<file path="src/rtl/nibble_disp.sv">
// Time-multiplexed three-digit hex display: one data nibble plus a 6-bit address.
// Inputs are captured once per frame, so every frame shows one coherent snapshot.
module nibble_disp #(
  parameter int TICK_DIV  = 1000,
  parameter int BLANK_CYC = 8
) (
  input  logic       clk,
  input  logic       rst_n,
  input  logic [3:0] mem_data,
  input  logic [5:0] mem_addr,
  input  logic       blank,
  output logic [6:0] seg,
  output logic [2:0] digit_en,
  output logic       dp,
  output logic       frame_tick
);

  // state        | meaning
  // SLOT_DATA    | data digit (sh_data) on digit_en[0]
  // SLOT_ADDR_LO | address bits [3:0] on digit_en[1], dp lit
  // SLOT_ADDR_HI | address bits [5:4] on digit_en[2]
  typedef enum logic [1:0] {
    SLOT_DATA    = 2'd0,
    SLOT_ADDR_LO = 2'd1,
    SLOT_ADDR_HI = 2'd2
  } slot_t;

  localparam int            CW       = (TICK_DIV > 2) ? $clog2(TICK_DIV) : 1;
  localparam logic [CW-1:0] CNT_LAST = CW'(TICK_DIV - 1);
  localparam logic [CW-1:0] CNT_LIT  = CW'(BLANK_CYC);

  slot_t         slot;
  logic [CW-1:0] cnt;
  logic [3:0]    sh_data;
  logic [5:0]    sh_addr;
  logic          snap;
  logic          lit;
  logic [3:0]    nibble;
  logic [2:0]    slot_onehot;

  function automatic logic [6:0] font(input logic [3:0] n);
    case (n)
      4'h0:    font = 7'b0111111;
      4'h1:    font = 7'b0000110;
      4'h2:    font = 7'b1011011;
      4'h3:    font = 7'b1001111;
      4'h4:    font = 7'b1100110;
      4'h5:    font = 7'b1101101;
      4'h6:    font = 7'b1111101;
      4'h7:    font = 7'b0000111;
      4'h8:    font = 7'b1111111;
      4'h9:    font = 7'b1101111;
      4'hA:    font = 7'b1110111;
      4'hB:    font = 7'b1111100;
      4'hC:    font = 7'b0111001;
      4'hD:    font = 7'b1011110;
      4'hE:    font = 7'b1111001;
      default: font = 7'b1110001;
    endcase
  endfunction

  always_comb begin
    snap        = (cnt == '0) && (slot == SLOT_DATA);
    lit         = (cnt >= CNT_LIT) && !blank;
    nibble      = sh_data;
    slot_onehot = 3'b000;
    case (slot)
      SLOT_DATA: begin
        nibble      = sh_data;
        slot_onehot = 3'b001;
      end
      SLOT_ADDR_LO: begin
        nibble      = sh_addr[3:0];
        slot_onehot = 3'b010;
      end
      SLOT_ADDR_HI: begin
        nibble      = {2'b00, sh_addr[5:4]};
        slot_onehot = 3'b100;
      end
      default: begin
        nibble      = sh_data;
        slot_onehot = 3'b000;
      end
    endcase
  end

  // Outputs use the pre-edge slot/cnt/shadow; the snapshot edge is always dark.
  always_ff @(posedge clk or negedge rst_n) begin
    if (!rst_n) begin
      cnt        <= '0;
      slot       <= SLOT_DATA;
      sh_data    <= 4'h0;
      sh_addr    <= 6'h00;
      seg        <= 7'b0000000;
      digit_en   <= 3'b000;
      dp         <= 1'b0;
      frame_tick <= 1'b0;
    end else begin
      if (cnt == CNT_LAST) begin
        cnt <= '0;
        case (slot)
          SLOT_DATA:    slot <= SLOT_ADDR_LO;
          SLOT_ADDR_LO: slot <= SLOT_ADDR_HI;
          default:      slot <= SLOT_DATA;
        endcase
      end else begin
        cnt <= cnt + CW'(1);
      end

      frame_tick <= snap;
      if (snap) begin
        sh_data <= mem_data;
        sh_addr <= mem_addr;
      end

      if (lit) begin
        digit_en <= slot_onehot;
        seg      <= font(nibble);
        dp       <= (slot == SLOT_ADDR_LO);
      end else begin
        digit_en <= 3'b000;
        seg      <= 7'b0000000;
        dp       <= 1'b0;
      end
    end
  end

endmodule
</file>
<file path="config.mk">
export PLATFORM = asap7
export DESIGN_NAME = nibble_disp
export DESIGN_NICKNAME = d
export VERILOG_FILES = /design/src/rtl/nibble_disp.sv
export SDC_FILE = /design/constraint.sdc
export NUM_CORES = 1
export LEC_CHECK = 0
export BUFFER_PORTS_ARGS = -buffer_cell BUFx2_ASAP7_75t_R
export CORE_ASPECT_RATIO = 0.5
export CORE_MARGIN = 3
export CORE_UTILIZATION = 25
export CORNER = BC
export CTS_BUF_LIST = BUFx8_ASAP7_75t_R
export CTS_CLUSTER_DIAMETER = 15
export CTS_CLUSTER_SIZE = 10
export DETAILED_ROUTE_END_ITERATION = 8
export GPL_TIMING_DRIVEN = 1
export PLACE_DENSITY = 0.5
export SLEW_MARGIN = 15
export SYNTH_ARGS = -nofsm -noshare
export SYNTH_HDL_FRONTEND = slang
export SYNTH_SLANG_ARGS = --single-unit
</file>
<file path="constraint.sdc">
# times in ps, capacitances in fF
create_clock -name clk -period 360 [get_ports clk]
set_clock_uncertainty 5 [all_clocks]
set_input_delay 36 -clock clk [delete_from_list [all_inputs] [get_ports clk]]
set_output_delay 36 -clock clk [all_outputs]
set_load 2 [all_outputs]
</file>
==> Flow_metrics.wiki, run 1 <==
{| class="wikitable"
! Metric !! Value
|-
| Total number of yosys warnings || 1
|-
| FP Rows || 26
|-
| Highest net fanout along the worst path || 21
|-
| Routed wire length per instance || around 1.8 um
|-
| Share of Yosys cell area claimed by the top area cell type || a little under half
|-
| RePlAce Congestion || approximately 0.5
|-
| Number of nets in the layout || approximately 250
|-
| Post-layout instance area || 31.4 sq um
|-
| Chip width || 20.6 um
|-
| Mean area per synthesized cell || ~0.15 sq um
|-
| Worst setup slack for register-to-register paths || about 120 ps
|-
| Class of the tightest hold or removal check || in2reg
|-
| Cell chosen for the clock root || BUFx8
|-
| Number of cells on the worst reg-to-reg path || 4
|-
| Area of the die || between 200 and 300 sq um
|-
| Most used standard cell by instance count after synthesis || DFFASRHQNx1
|-
| Endpoint type of the worst setup path || flop
|-
| Setup repair after global routing missed its margin || no
|-
| Maximum level of the CTS H-tree || 2
|-
| Aggregate global routing overflow || 0
|-
| Library cell occupying the most area in the post-synthesis netlist || DFFASRHQNx1
|-
| Share of flip-flops with an asynchronous set or reset after synthesis || 100%
|-
| CTS tree || done
|-
| Aggregate global-route resource usage || between 2 and 2.5%
|-
| First-pass GRT wire length || 812 um
|-
| Detailed Place HPWL || 378 um
|-
| Overall power after layout || between 200 and 300 uW
|-
| Post-detailed-route via-to-cell ratio || 6.11
|-
| Post-Synthesis Cell Area || between 20 and 30 sq um
|-
| Required time of the worst setup path || 377 ps
|-
| Worst hold path cell count || 2
|-
| Die height || approximately 13 um
|-
| Pwr Density || 8120 nW/um^2
|-
| FF+latch count, synth || 33
|-
| Resize count post-CTS || 0
|-
| Placed cell areas || 30.4 sq um
|-
| Outcome || finished clean
|-
| Rel. slew slack || between 50 and 60%
|-
| Maximum Capacitance Violations || 0
|-
| Final Hold Slack || between 8 and 9 ps
|-
| Number of distinct library cells after synthesis || 34
|-
| Number of setup violations in the final report || 0
|-
| Highest attainable clock frequency || 4110 MHz
|-
| Leakage power figure || roughly 15 nW
|-
| Largest cells by area after synthesis || DFFASRHQNx1, AO21x1, NOR2x1
|-
| Arr. time, crit path || 260 ps
|-
| Top_reg_cell synth || DFFASRHQNx1
|-
| Post CTS Setup Buffer Count || 0
|-
| Measured slew at the worst slew-check pin || between 100 and 150 ps
|-
| Antenna diode instance count || 0
|-
| Largest net degree at the start of global routing || 34
|-
| Count of boundary I/O pins || 25
|-
| Hold violation count in the final report || 0
|-
| Portion of the post-synthesis area used by sequential elements || 47.2%
|-
| Aggregate routed wire length || between 500 and 600 um
|-
| Drt first-iter violations || 43
|-
| Kind of launch point of the worst setup path || flop
|-
| Worst setup path category || reg2reg
|-
| DRT antenna net count || 0
|-
| Share of final-layout standard cells stronger than drive strength 1 || 30.5%
|-
| Total negative setup slack || 0 ps
|-
| Post-route fraction of the period consumed by the critical path || roughly two thirds
|-
| Post-CTS Hold Fix Bufs || 0
|-
| TritonCTS sink count || 33
|-
| Clock input transition at the sequential cells of the worst setup and hold paths || approximately 12 ps
|-
| Number of buffers added by the clock tree synthesis step || 5
|-
| Area of the core || just over 100 sq um
|-
| Via Count || 1759
|-
| Length of the first detailed-routing pass in iterations || 2
|-
| Synth-to-Final Area Change || 18.6%
|-
| Longest Clk Path Bufs || 2
|-
| Mapped Cells || between 150 and 200
|-
| Via count of the first global-routing pass || 1638
|-
| Number of DRC violations after detailed routing || 0
|-
| Max Slew Vio Count || 0
|-
| Count of input and output buffers || 24
|-
| IR Drop Worst-Case VDD || around 2.1 mV
|-
| Clock period minus worst slack || 243 ps
|-
| Cell types with the highest counts after synthesis || DFFASRHQNx1, INVx1, AO21x1
|-
| Insertion delay of the later-clocked pin in the worst-skew pair || ~36 ps
|-
| Effective utilization at floorplan || between 20 and 30%
|}
[area by class of cell]
cell class              instances  area (sq um)
multi-input cells             116          12.2
well taps                      52          1.52
repair buffers                 24          1.75
tie cells                      33          1.44
flip-flops and latches         33          12.5
clock inverters                 2         0.131
clock buffers                   5         0.875
inverters                      23          1.02
fillers                       478          70.6
[power by group]
part / internal (mW) / leakage [nW] / switching, mW / total, mW
Clock: 0.0651 / 0.843 / 0.0492 / 0.114
Sequential: 0.102 / 3.71 / 0.00307 / 0.105
Combinational: 0.0168 / 10.4 / 0.0190 / 0.0358
[cell families after synthesis]
logic type,synth area share (%)
fa+ha+maj,0.496
xor+xnor,2.42
flops,47.2
simple gates,26.4
buf+inv,6.66
compound gates,16.6
other cells,0.165
[final timing paths]
kind                             start    endpoint
max in group asynchronous        rst_n      cnt[3]
max reg2reg                     cnt[4]  sh_addr[0]
max                             cnt[4]  sh_addr[0]
min reg2reg                     cnt[0]      cnt[0]
min in group asynchronous        rst_n  sh_data[0]
min                        mem_data[0]  sh_data[0]
[cells in the final DEF (no fill, tap or decap), drive strengths merged]
master | Yosys | final
AND2 | 10 | 10
OR2 | 3 | 3
NOR3 | 2 | 2
AO221 | 1 | 1
XNOR2 | 1 | 1
DFFASRHQN | 33 | 33
AO32 | 3 | 3
INV | 23 | 25
AND4 | 2 | 2
BUF | 7 | 29
XOR2 | 3 | 3
OA21 | 7 | 7
OR4 | 5 | 5
NAND3 | 1 | 1
AO21 | 14 | 14
AO211 | 1 | 1
MAJ | 1 | 1
OA211 | 4 | 4
OAI21 | 4 | 4
NOR2 | 13 | 13
AND3 | 11 | 11
OR3 | 13 | 13
OR5 | 2 | 2
AND5 | 1 | 1
OA33 | 1 | 1
TIEHI | 1 | 33
NAND2 | 10 | 10
OA31 | 3 | 3
[critical path: stages (launching register included)]
cell,delay [ps]
DFFASRHQNx1,55
AND4x1,26
AND4x1,26
AND5x1,81
OA21x2,31
[per-layer routing]
layer,track usage (%),wire (um)
M7,0,0
M6,0,0
M5,1.30,35
M4,0.697,26
M3,4.44,249
M2,4.57,192
[through the flow]
step                      instances  utilization, %  setup WS (ps)
final                           288            30.8            117
after floorplan                 212               -            149
after global routing            288            30.8            110
after global placement          281            29.8            124
after CTS                       288            30.8            118
after detailed placement        281            29.8            121
[sequential cells by signal, indices dropped and copies added (netlist names)]
| register | count |
|---|---|
| cnt | 10 |
| digit_en | 3 |
| frame_tick | 1 |
| seg | 7 |
| sh_addr | 6 |
| sh_data | 4 |
| slot | 2 |
No activity file was read; power rests on OpenSTA's default activity.
==> run 2, diff against run 1 <==
- PLACE_DENSITY: 0.5 -> 0.51
- clock period: 360 -> 216 ps (I/O delays scaled with it)
==> run 2 against run 1 <==
Effect of this change:
- worst hold slack worse by 5.4 ps
- cell area rose by 5.1%
- clock-buffer cell count unchanged
- total power grew 66%
- critical path depth up 1
- sequential power up 67%
- largest cell class unchanged
==> Flow_metrics.wiki, run 2 (synthesis gave the netlist of run 1 again) <==
{| class="wikitable"
! Metric !! Value
|-
| Cell chosen for the clock root || BUFx8
|-
| Number of buffers added by the clock tree synthesis step || 5 (unchanged)
|-
| Aggregate global-route resource usage || 2.31% (+0.051 points)
|-
| Number of nets in the layout || 269 (+8.0%)
|-
| Largest net degree at the start of global routing || 34 (unchanged)
|-
| Count of boundary I/O pins || 25 (unchanged)
|-
| Arr. time, crit path || 223 ps (-38 ps)
|-
| Crit path launch || slot[0]
|-
| Resize count post-CTS || 0 (unchanged)
|-
| Max Slew Vio Count || 0 (unchanged)
|-
| Longest Clk Path Bufs || 2 (unchanged)
|-
| Register bank with the most flops || cnt
|-
| Rel. slew slack || 58.5% (-0.19 points)
|-
| Area of the core || 102 sq um (unchanged)
|-
| Drt first-iter violations || 36 (-16%)
|-
| Number of DRC violations after detailed routing || 0 (unchanged)
|-
| Worst setup path category || reg2reg
|-
| Hold violation count in the final report || 0 (unchanged)
|-
| Measured slew at the worst slew-check pin || 133 ps (+0.600 ps)
|-
| Chip width || 20.6 um (unchanged)
|-
| Outcome || finished clean
|-
| Highest net fanout along the worst path || 8 (-62%)
|-
| CTS tree || done
|-
| Routed wire length per instance || 1.68 um (-4.1%)
|-
| Final Hold Slack || 2.79 ps (-5.37 ps)
|-
| Post CTS Setup Buffer Count || 0 (unchanged)
|-
| R2r startpoint || slot[0]
|-
| Length of the first detailed-routing pass in iterations || 2 (unchanged)
|-
| Number of setup violations in the final report || 0 (unchanged)
|-
| RR Endpoint || seg[5]
|-
| Worst setup slack for register-to-register paths || 10 ps (-106 ps)
|-
| Count of input and output buffers || 24 (unchanged)
|-
| First-pass GRT wire length || 825 um (+1.6%)
|-
| Clock input transition at the sequential cells of the worst setup and hold paths || 11 ps (about the same)
|-
| Detailed Place HPWL || 395 um (+4.6%)
|-
| RePlAce Congestion || 0.539 (+6.4%)
|-
| Insertion delay of the later-clocked pin in the worst-skew pair || 36 ps (about the same)
|-
| Setup repair after global routing missed its margin || no
|-
| Aggregate global routing overflow || 0 (unchanged)
|-
| Termination of the worst setup path || seg[5]
|-
| Worst hold path cell count || 4 (+2)
|-
| Share of final-layout standard cells stronger than drive strength 1 || 35.7% (+5.2 points)
|-
| Required time of the worst setup path || 233 ps (-144 ps)
|-
| Leakage power figure || 16.9 nW (+13%)
|-
| Post-detailed-route via-to-cell ratio || 6.00 (-1.7%)
|-
| Aggregate routed wire length || 515 um (+2.2%)
|-
| Clock period minus worst slack || 206 ps (-37.8 ps)
|-
| DRT antenna net count || 0 (unchanged)
|-
| TritonCTS sink count || 33 (unchanged)
|-
| Via count of the first global-routing pass || 1706 (+4.2%)
|-
| Total negative setup slack || 0 ps (unchanged)
|-
| Highest attainable clock frequency || 4860 MHz (+18%)
|-
| Maximum level of the CTS H-tree || 2 (unchanged)
|-
| Area of the die || 273 sq um (unchanged)
|-
| Effective utilization at floorplan || 26.0% (unchanged)
|-
| IR Drop Worst-Case VDD || 2.92 mV (+38%)
|-
| Post-route fraction of the period consumed by the critical path || 95.2% (+28 points)
|-
| Pwr Density || 12800 nW/um^2 (+58%)
|-
| Endpoint type of the worst setup path || flop
|-
| Number of cells on the worst reg-to-reg path || 5 (+1)
|-
| Die height || 13.3 um (unchanged)
|-
| FP Rows || 26 (unchanged)
|-
| Leading registers by flop count || cnt x10, seg x7, sh_addr x6
|-
| Via Count || 1843 (+4.8%)
|-
| Maximum Capacitance Violations || 0 (unchanged)
|-
| Kind of launch point of the worst setup path || flop
|-
| Synth-to-Final Area Change || 24.7%
|-
| Max FFs per register || 10 (unchanged)
|-
| Most frequent cells in the layout || DFFASRHQNx1, TIEHIx1, BUFx2
|-
| Antenna diode instance count || 0 (unchanged)
|-
| Class of the tightest hold or removal check || in2reg
|-
| Fill cell total of the finished layout || 463 (-3.1%)
|}
## run 2: how the worst min path moves through the flow
| stage | from | endpoint | slack [ps] |
|---|---|---|---|
| 2_1_floorplan | rst_n | cnt[0] | -0.3 |
| 3_3_place_gp | mem_addr[4] | sh_addr[4] | 32 |
| 3_5_place_dp | mem_data[3] | sh_data[3] | 32 |
| 4_1_cts | mem_addr[0] | sh_addr[0] | 2 |
| 5_1_grt | mem_addr[0] | sh_addr[0] | 3 |
| 6_report | mem_addr[0] | sh_addr[0] | 3 |
## run 2: cell type report
cell class	count	area [sq um]	share of cell area, %
timing repair buffer	44	3.43	10.4
inverter	23	1.02	3.09
clock inverter	1	0.0583	0.177
sequential	33	12.5	37.9
tap	52	1.52	4.59
clock buffer	5	0.875	2.65
tie	33	1.44	4.37
multi-input combinational	116	12.2	36.8
## run 2: timing repair
action	in CTS	in global routing
hold buffers	8	1
endpoints found under the setup margin	0	0
hold endpoints to repair	8	3
## run 2: metrics by stage
step / total power [mW] / area (sq um) / instances / util [%] / setup slack [ps]
final: 0.423 / 33.0 / 307 / 32.4 / 10.4
after global routing: 0.437 / 33.0 / 307 / 32.4 / 7.26
after CTS: 0.428 / 32.9 / 306 / 32.3 / 11.5
after detailed placement: 0.239 / 31.4 / 292 / 30.8 / 13.6
after global placement: 0.238 / 31.4 / 292 / 30.8 / 14.9
after floorplan: 0.221 / 27.9 / 212 / - / 4.56
## run 2: critical path, stage by stage (launching register included)
cell and delay [ps]:
DFFASRHQNx1 48, XOR2x2 35, OR2x2 20, AND3x1 37, MAJx2 27, OA211x2 18
## run 2: power by group
group / internal (mW) / switching, mW
clock: 0.106 / 0.0782
sequential: 0.170 / 0.00515
combinational: 0.0306 / 0.0323
total: 0.307 / 0.116
## run 2: routing by layer
metal	vias up	GRT usage (%)	routed length, um
M7	-	0	0
M6	0	0	0
M5	2	1.61	45
M4	40	0.585	24
M3	65	4.41	248
M2	1003	4.69	196
M1	733	-	-
==> run 3, diff against run 2 <==
- PLACE_DENSITY: 0.51 -> 0.5
- clock period: 216 -> 230 ps (I/O delays scaled with it)
==> run 3 against run 2 <==
Effect of this change:
- the run now ends with negative hold slack unresolved
- fmax shrank 4.0%
- cell area shrank 0.71%
- sequential share of layout area grew 0.27 points
- utilization shrank 0.23 points
- routed wire length shrank 1.6%
- sequential power shrank 6%
- register-to-register slack gained 5 ps
- critical path type unchanged
==> Flow_metrics.wiki, run 3 (synthesis gave the netlist of run 1 again) <==
{| class="wikitable"
! Metric !! Value
|-
| Count of input and output buffers || 24 (unchanged)
|-
| Max FFs per register || 10 (unchanged)
|-
| Detailed Place HPWL || 390 um (-1.4%)
|-
| Violations in the final reports || negative hold slack
|-
| Number of setup violations in the final report || 0 (unchanged)
|-
| Required time of the worst setup path || 248 ps (+15 ps)
|-
| Area of the die || 273 sq um (unchanged)
|-
| Worst slack at placement || 18.5 ps (+4.97 ps)
|-
| Synth-to-Final Area Change || 23.8%
|-
| Part of the power in the clock network || 48.2% (+4.5 points)
|-
| Net switching component of the power || 120 uW (+3.8%)
|-
| Via count of the first global-routing pass || 1735 (+1.7%)
|-
| Class of the tightest hold or removal check || in2async
|-
| Via Count || 1811 (-1.7%)
|-
| Largest net degree at the start of global routing || 34 (unchanged)
|-
| IR Drop Worst-Case VDD || 3.60 mV (+23%)
|-
| Post-layout instance area || 32.8 sq um (-0.71%)
|-
| Endpoint type of the worst setup path || flop
|-
| Pwr Density || 13100 nW/um^2 (+2.6%)
|-
| Setup repair after global routing missed its margin || no
|-
| Max Slew Vio Count || 0 (unchanged)
|-
| Hold violation count in the final report || 4 (+4)
|-
| Worst setup path category || reg2reg
|-
| Post-CTS Hold Fix Bufs || 8 (unchanged)
|-
| CP top delay family || simple AND/OR/NAND/NOR gates
|-
| Clock input transition at the sequential cells of the worst setup and hold paths || 12 ps (about the same)
|-
| Longest Clk Path Bufs || 2 (unchanged)
|-
| Leading registers by flop count || cnt x10, seg x7, sh_addr x6
|-
| Maximum level of the CTS H-tree || 2 (unchanged)
|-
| Count of buffering cells on the critical path with inverters included || 0 (unchanged)
|-
| Most frequent cells in the layout || DFFASRHQNx1, TIEHIx1, BUFx2
|-
| Total negative setup slack || 0 ps (unchanged)
|-
| Highest net fanout along the worst path || 5 (-3)
|-
| Arr. time, crit path || 232 ps (+9 ps)
|-
| Aggregate global routing overflow || 0 (unchanged)
|-
| RePlAce Congestion || 0.514 (-4.6%)
|-
| Aggregate global-route resource usage || 2.30% (-0.012 points)
|-
| Combinational Power Share || 13.6% (-1.3 points)
|-
| Cells after DPL || 287 (-1.7%)
|-
| Aggregate routed wire length || 507 um (-1.6%)
|-
| CTS tree || done
|-
| Overall power after layout || 430 uW (+1.9%)
|-
| Worst path slowest cell || DFFASRHQNx1
|-
| Share of final-layout standard cells stronger than drive strength 1 || 34.7% (-1.0 points)
|-
| Number of stages on the worst setup path || 5 (unchanged)
|-
| Internal Pwr Total || 310 uW (+1.2%)
|-
| Fraction of power spent switching nets || 27.9% (+0.51 points)
|-
| Final Hold Slack || -3.34 ps (-6.12 ps)
|-
| Resize count post-CTS || 0 (unchanged)
|-
| Routed wire length per instance || 1.67 um (-0.25%)
|-
| Insertion delay of the later-clocked pin in the worst-skew pair || 36 ps (about the same)
|-
| Effective utilization at floorplan || 26.0% (unchanged)
|-
| Post-route fraction of the period consumed by the critical path || 93.2% (-2.0 points)
|-
| FP Rows || 26 (unchanged)
|-
| Placed cell areas || 31.0 sq um (-1.4%)
|-
| Final core area utilization || 32.1% (-0.23 points)
|-
| Post CTS Setup Buffer Count || 0 (unchanged)
|-
| Length of the first detailed-routing pass in iterations || 3 (+1)
|-
| First-pass GRT wire length || 823 um (-0.24%)
|-
| R2r startpoint || cnt[1]
|-
| Count of boundary I/O pins || 25 (unchanged)
|-
| Number of DRC violations after detailed routing || 0 (unchanged)
|-
| TritonCTS sink count || 33 (unchanged)
|-
| Die height || 13.3 um (unchanged)
|-
| Kind of launch point of the worst setup path || flop
|-
| Clock period minus worst slack || 214 ps (+8.68 ps)
|-
| Rel. slew slack || 62.6% (+4.1 points)
|-
| Fill cell total of the finished layout || 495 (+6.9%)
|-
| Register bank with the most flops || cnt
|-
| Worst stage delay on the critical path || 54 ps (+6 ps)
|-
| Final WS setup || 15.7 ps (+5.32 ps)
|-
| Crit path launch || cnt[1]
|-
| Leakage power figure || 16.4 nW (-2.6%)
|-
| Chip width || 20.6 um (unchanged)
|-
| Non-filler instance count after layout || 303 (-1.3%)
|-
| Cell chosen for the clock root || BUFx8
|-
| Worst setup slack for register-to-register paths || 16 ps (+5 ps)
|-
| Highest attainable clock frequency || 4670 MHz (-4.0%)
|-
| Termination of the worst setup path || slot[0]
|-
| Measured slew at the worst slew-check pin || 120 ps (-13.2 ps)
|-
| Number of buffers added by the clock tree synthesis step || 5 (unchanged)
|-
| Part of the total power dissipated in sequential elements || 38.2% (-3.3 points)
|-
| Maximum Capacitance Violations || 0 (unchanged)
|-
| Outcome || complete, but fails checks
|-
| Number of cells on the worst reg-to-reg path || 5 (unchanged)
|-
| Drt first-iter violations || 68 (+89%)
|-
| DRT antenna net count || 0 (unchanged)
|-
| Area of the core || 102 sq um (unchanged)
|-
| Sequence of cells on the critical path || OR3x1 -> OR4x1 -> OR5x1 -> NAND2x1 -> OA21x2
|-
| Number of nets in the layout || 263 (-2.2%)
|-
| Post-detailed-route via-to-cell ratio || 5.98 (-0.44%)
|-
| RR Endpoint || slot[0]
|-
| Antenna diode instance count || 0 (unchanged)
|}
-- run 3: power by group through the flow --
stage	logic, mW	clock network (mW)	registers [mW]
2_1_floorplan	0.0407	0	0.167
3_3_place_gp	0.0562	0	0.168
3_5_place_dp	0.0563	0	0.168
4_1_cts	0.0594	0.211	0.164
5_1_grt	0.0626	0.218	0.165
6_report	0.0587	0.207	0.164
-- run 3: area by class of cell --
class                      instances  area, sq um  share of cell area (%)
sequential                        33         12.5                    38.2
multi-input combinational        116         12.2                    37.1
timing repair buffer              38         2.92                    8.90
tap                               52         1.52                    4.63
tie                               33         1.44                    4.40
clock buffer                       6         1.05                    3.20
inverter                          23         1.02                    3.11
clock inverter                     2        0.160                   0.489
-- run 3: worst min-delay path by stage --
stage,startpoint,end,slack [ps]
finish,rst_n,sh_data[0],-3
global placement,mem_addr[3],sh_addr[3],33
floorplan,rst_n,cnt[0],1
detailed placement,mem_addr[4],sh_addr[4],33
CTS,mem_addr[0],sh_addr[0],2
global route,rst_n,sh_data[3],0.8
-- run 3: per-layer routing --
| metal | GRT usage (%) | routed length, um | up-vias |
|---|---|---|---|
| M4 | 0.557 | 23 | 34 |
| M5 | 1.74 | 52 | 4 |
| M1 | - | - | 723 |
| M3 | 4.20 | 235 | 67 |
| M7 | 0 | 0 | - |
| M2 | 4.79 | 196 | 983 |
| M6 | 0 | 0 | 0 |
-- run 3: worst register-to-register path, stage delays in order (launching register included) --
cell         delay, ps
DFFASRHQNx1         54
OR3x1               32
OR4x1               33
OR5x1               48
NAND2x1             13
OA21x2              16
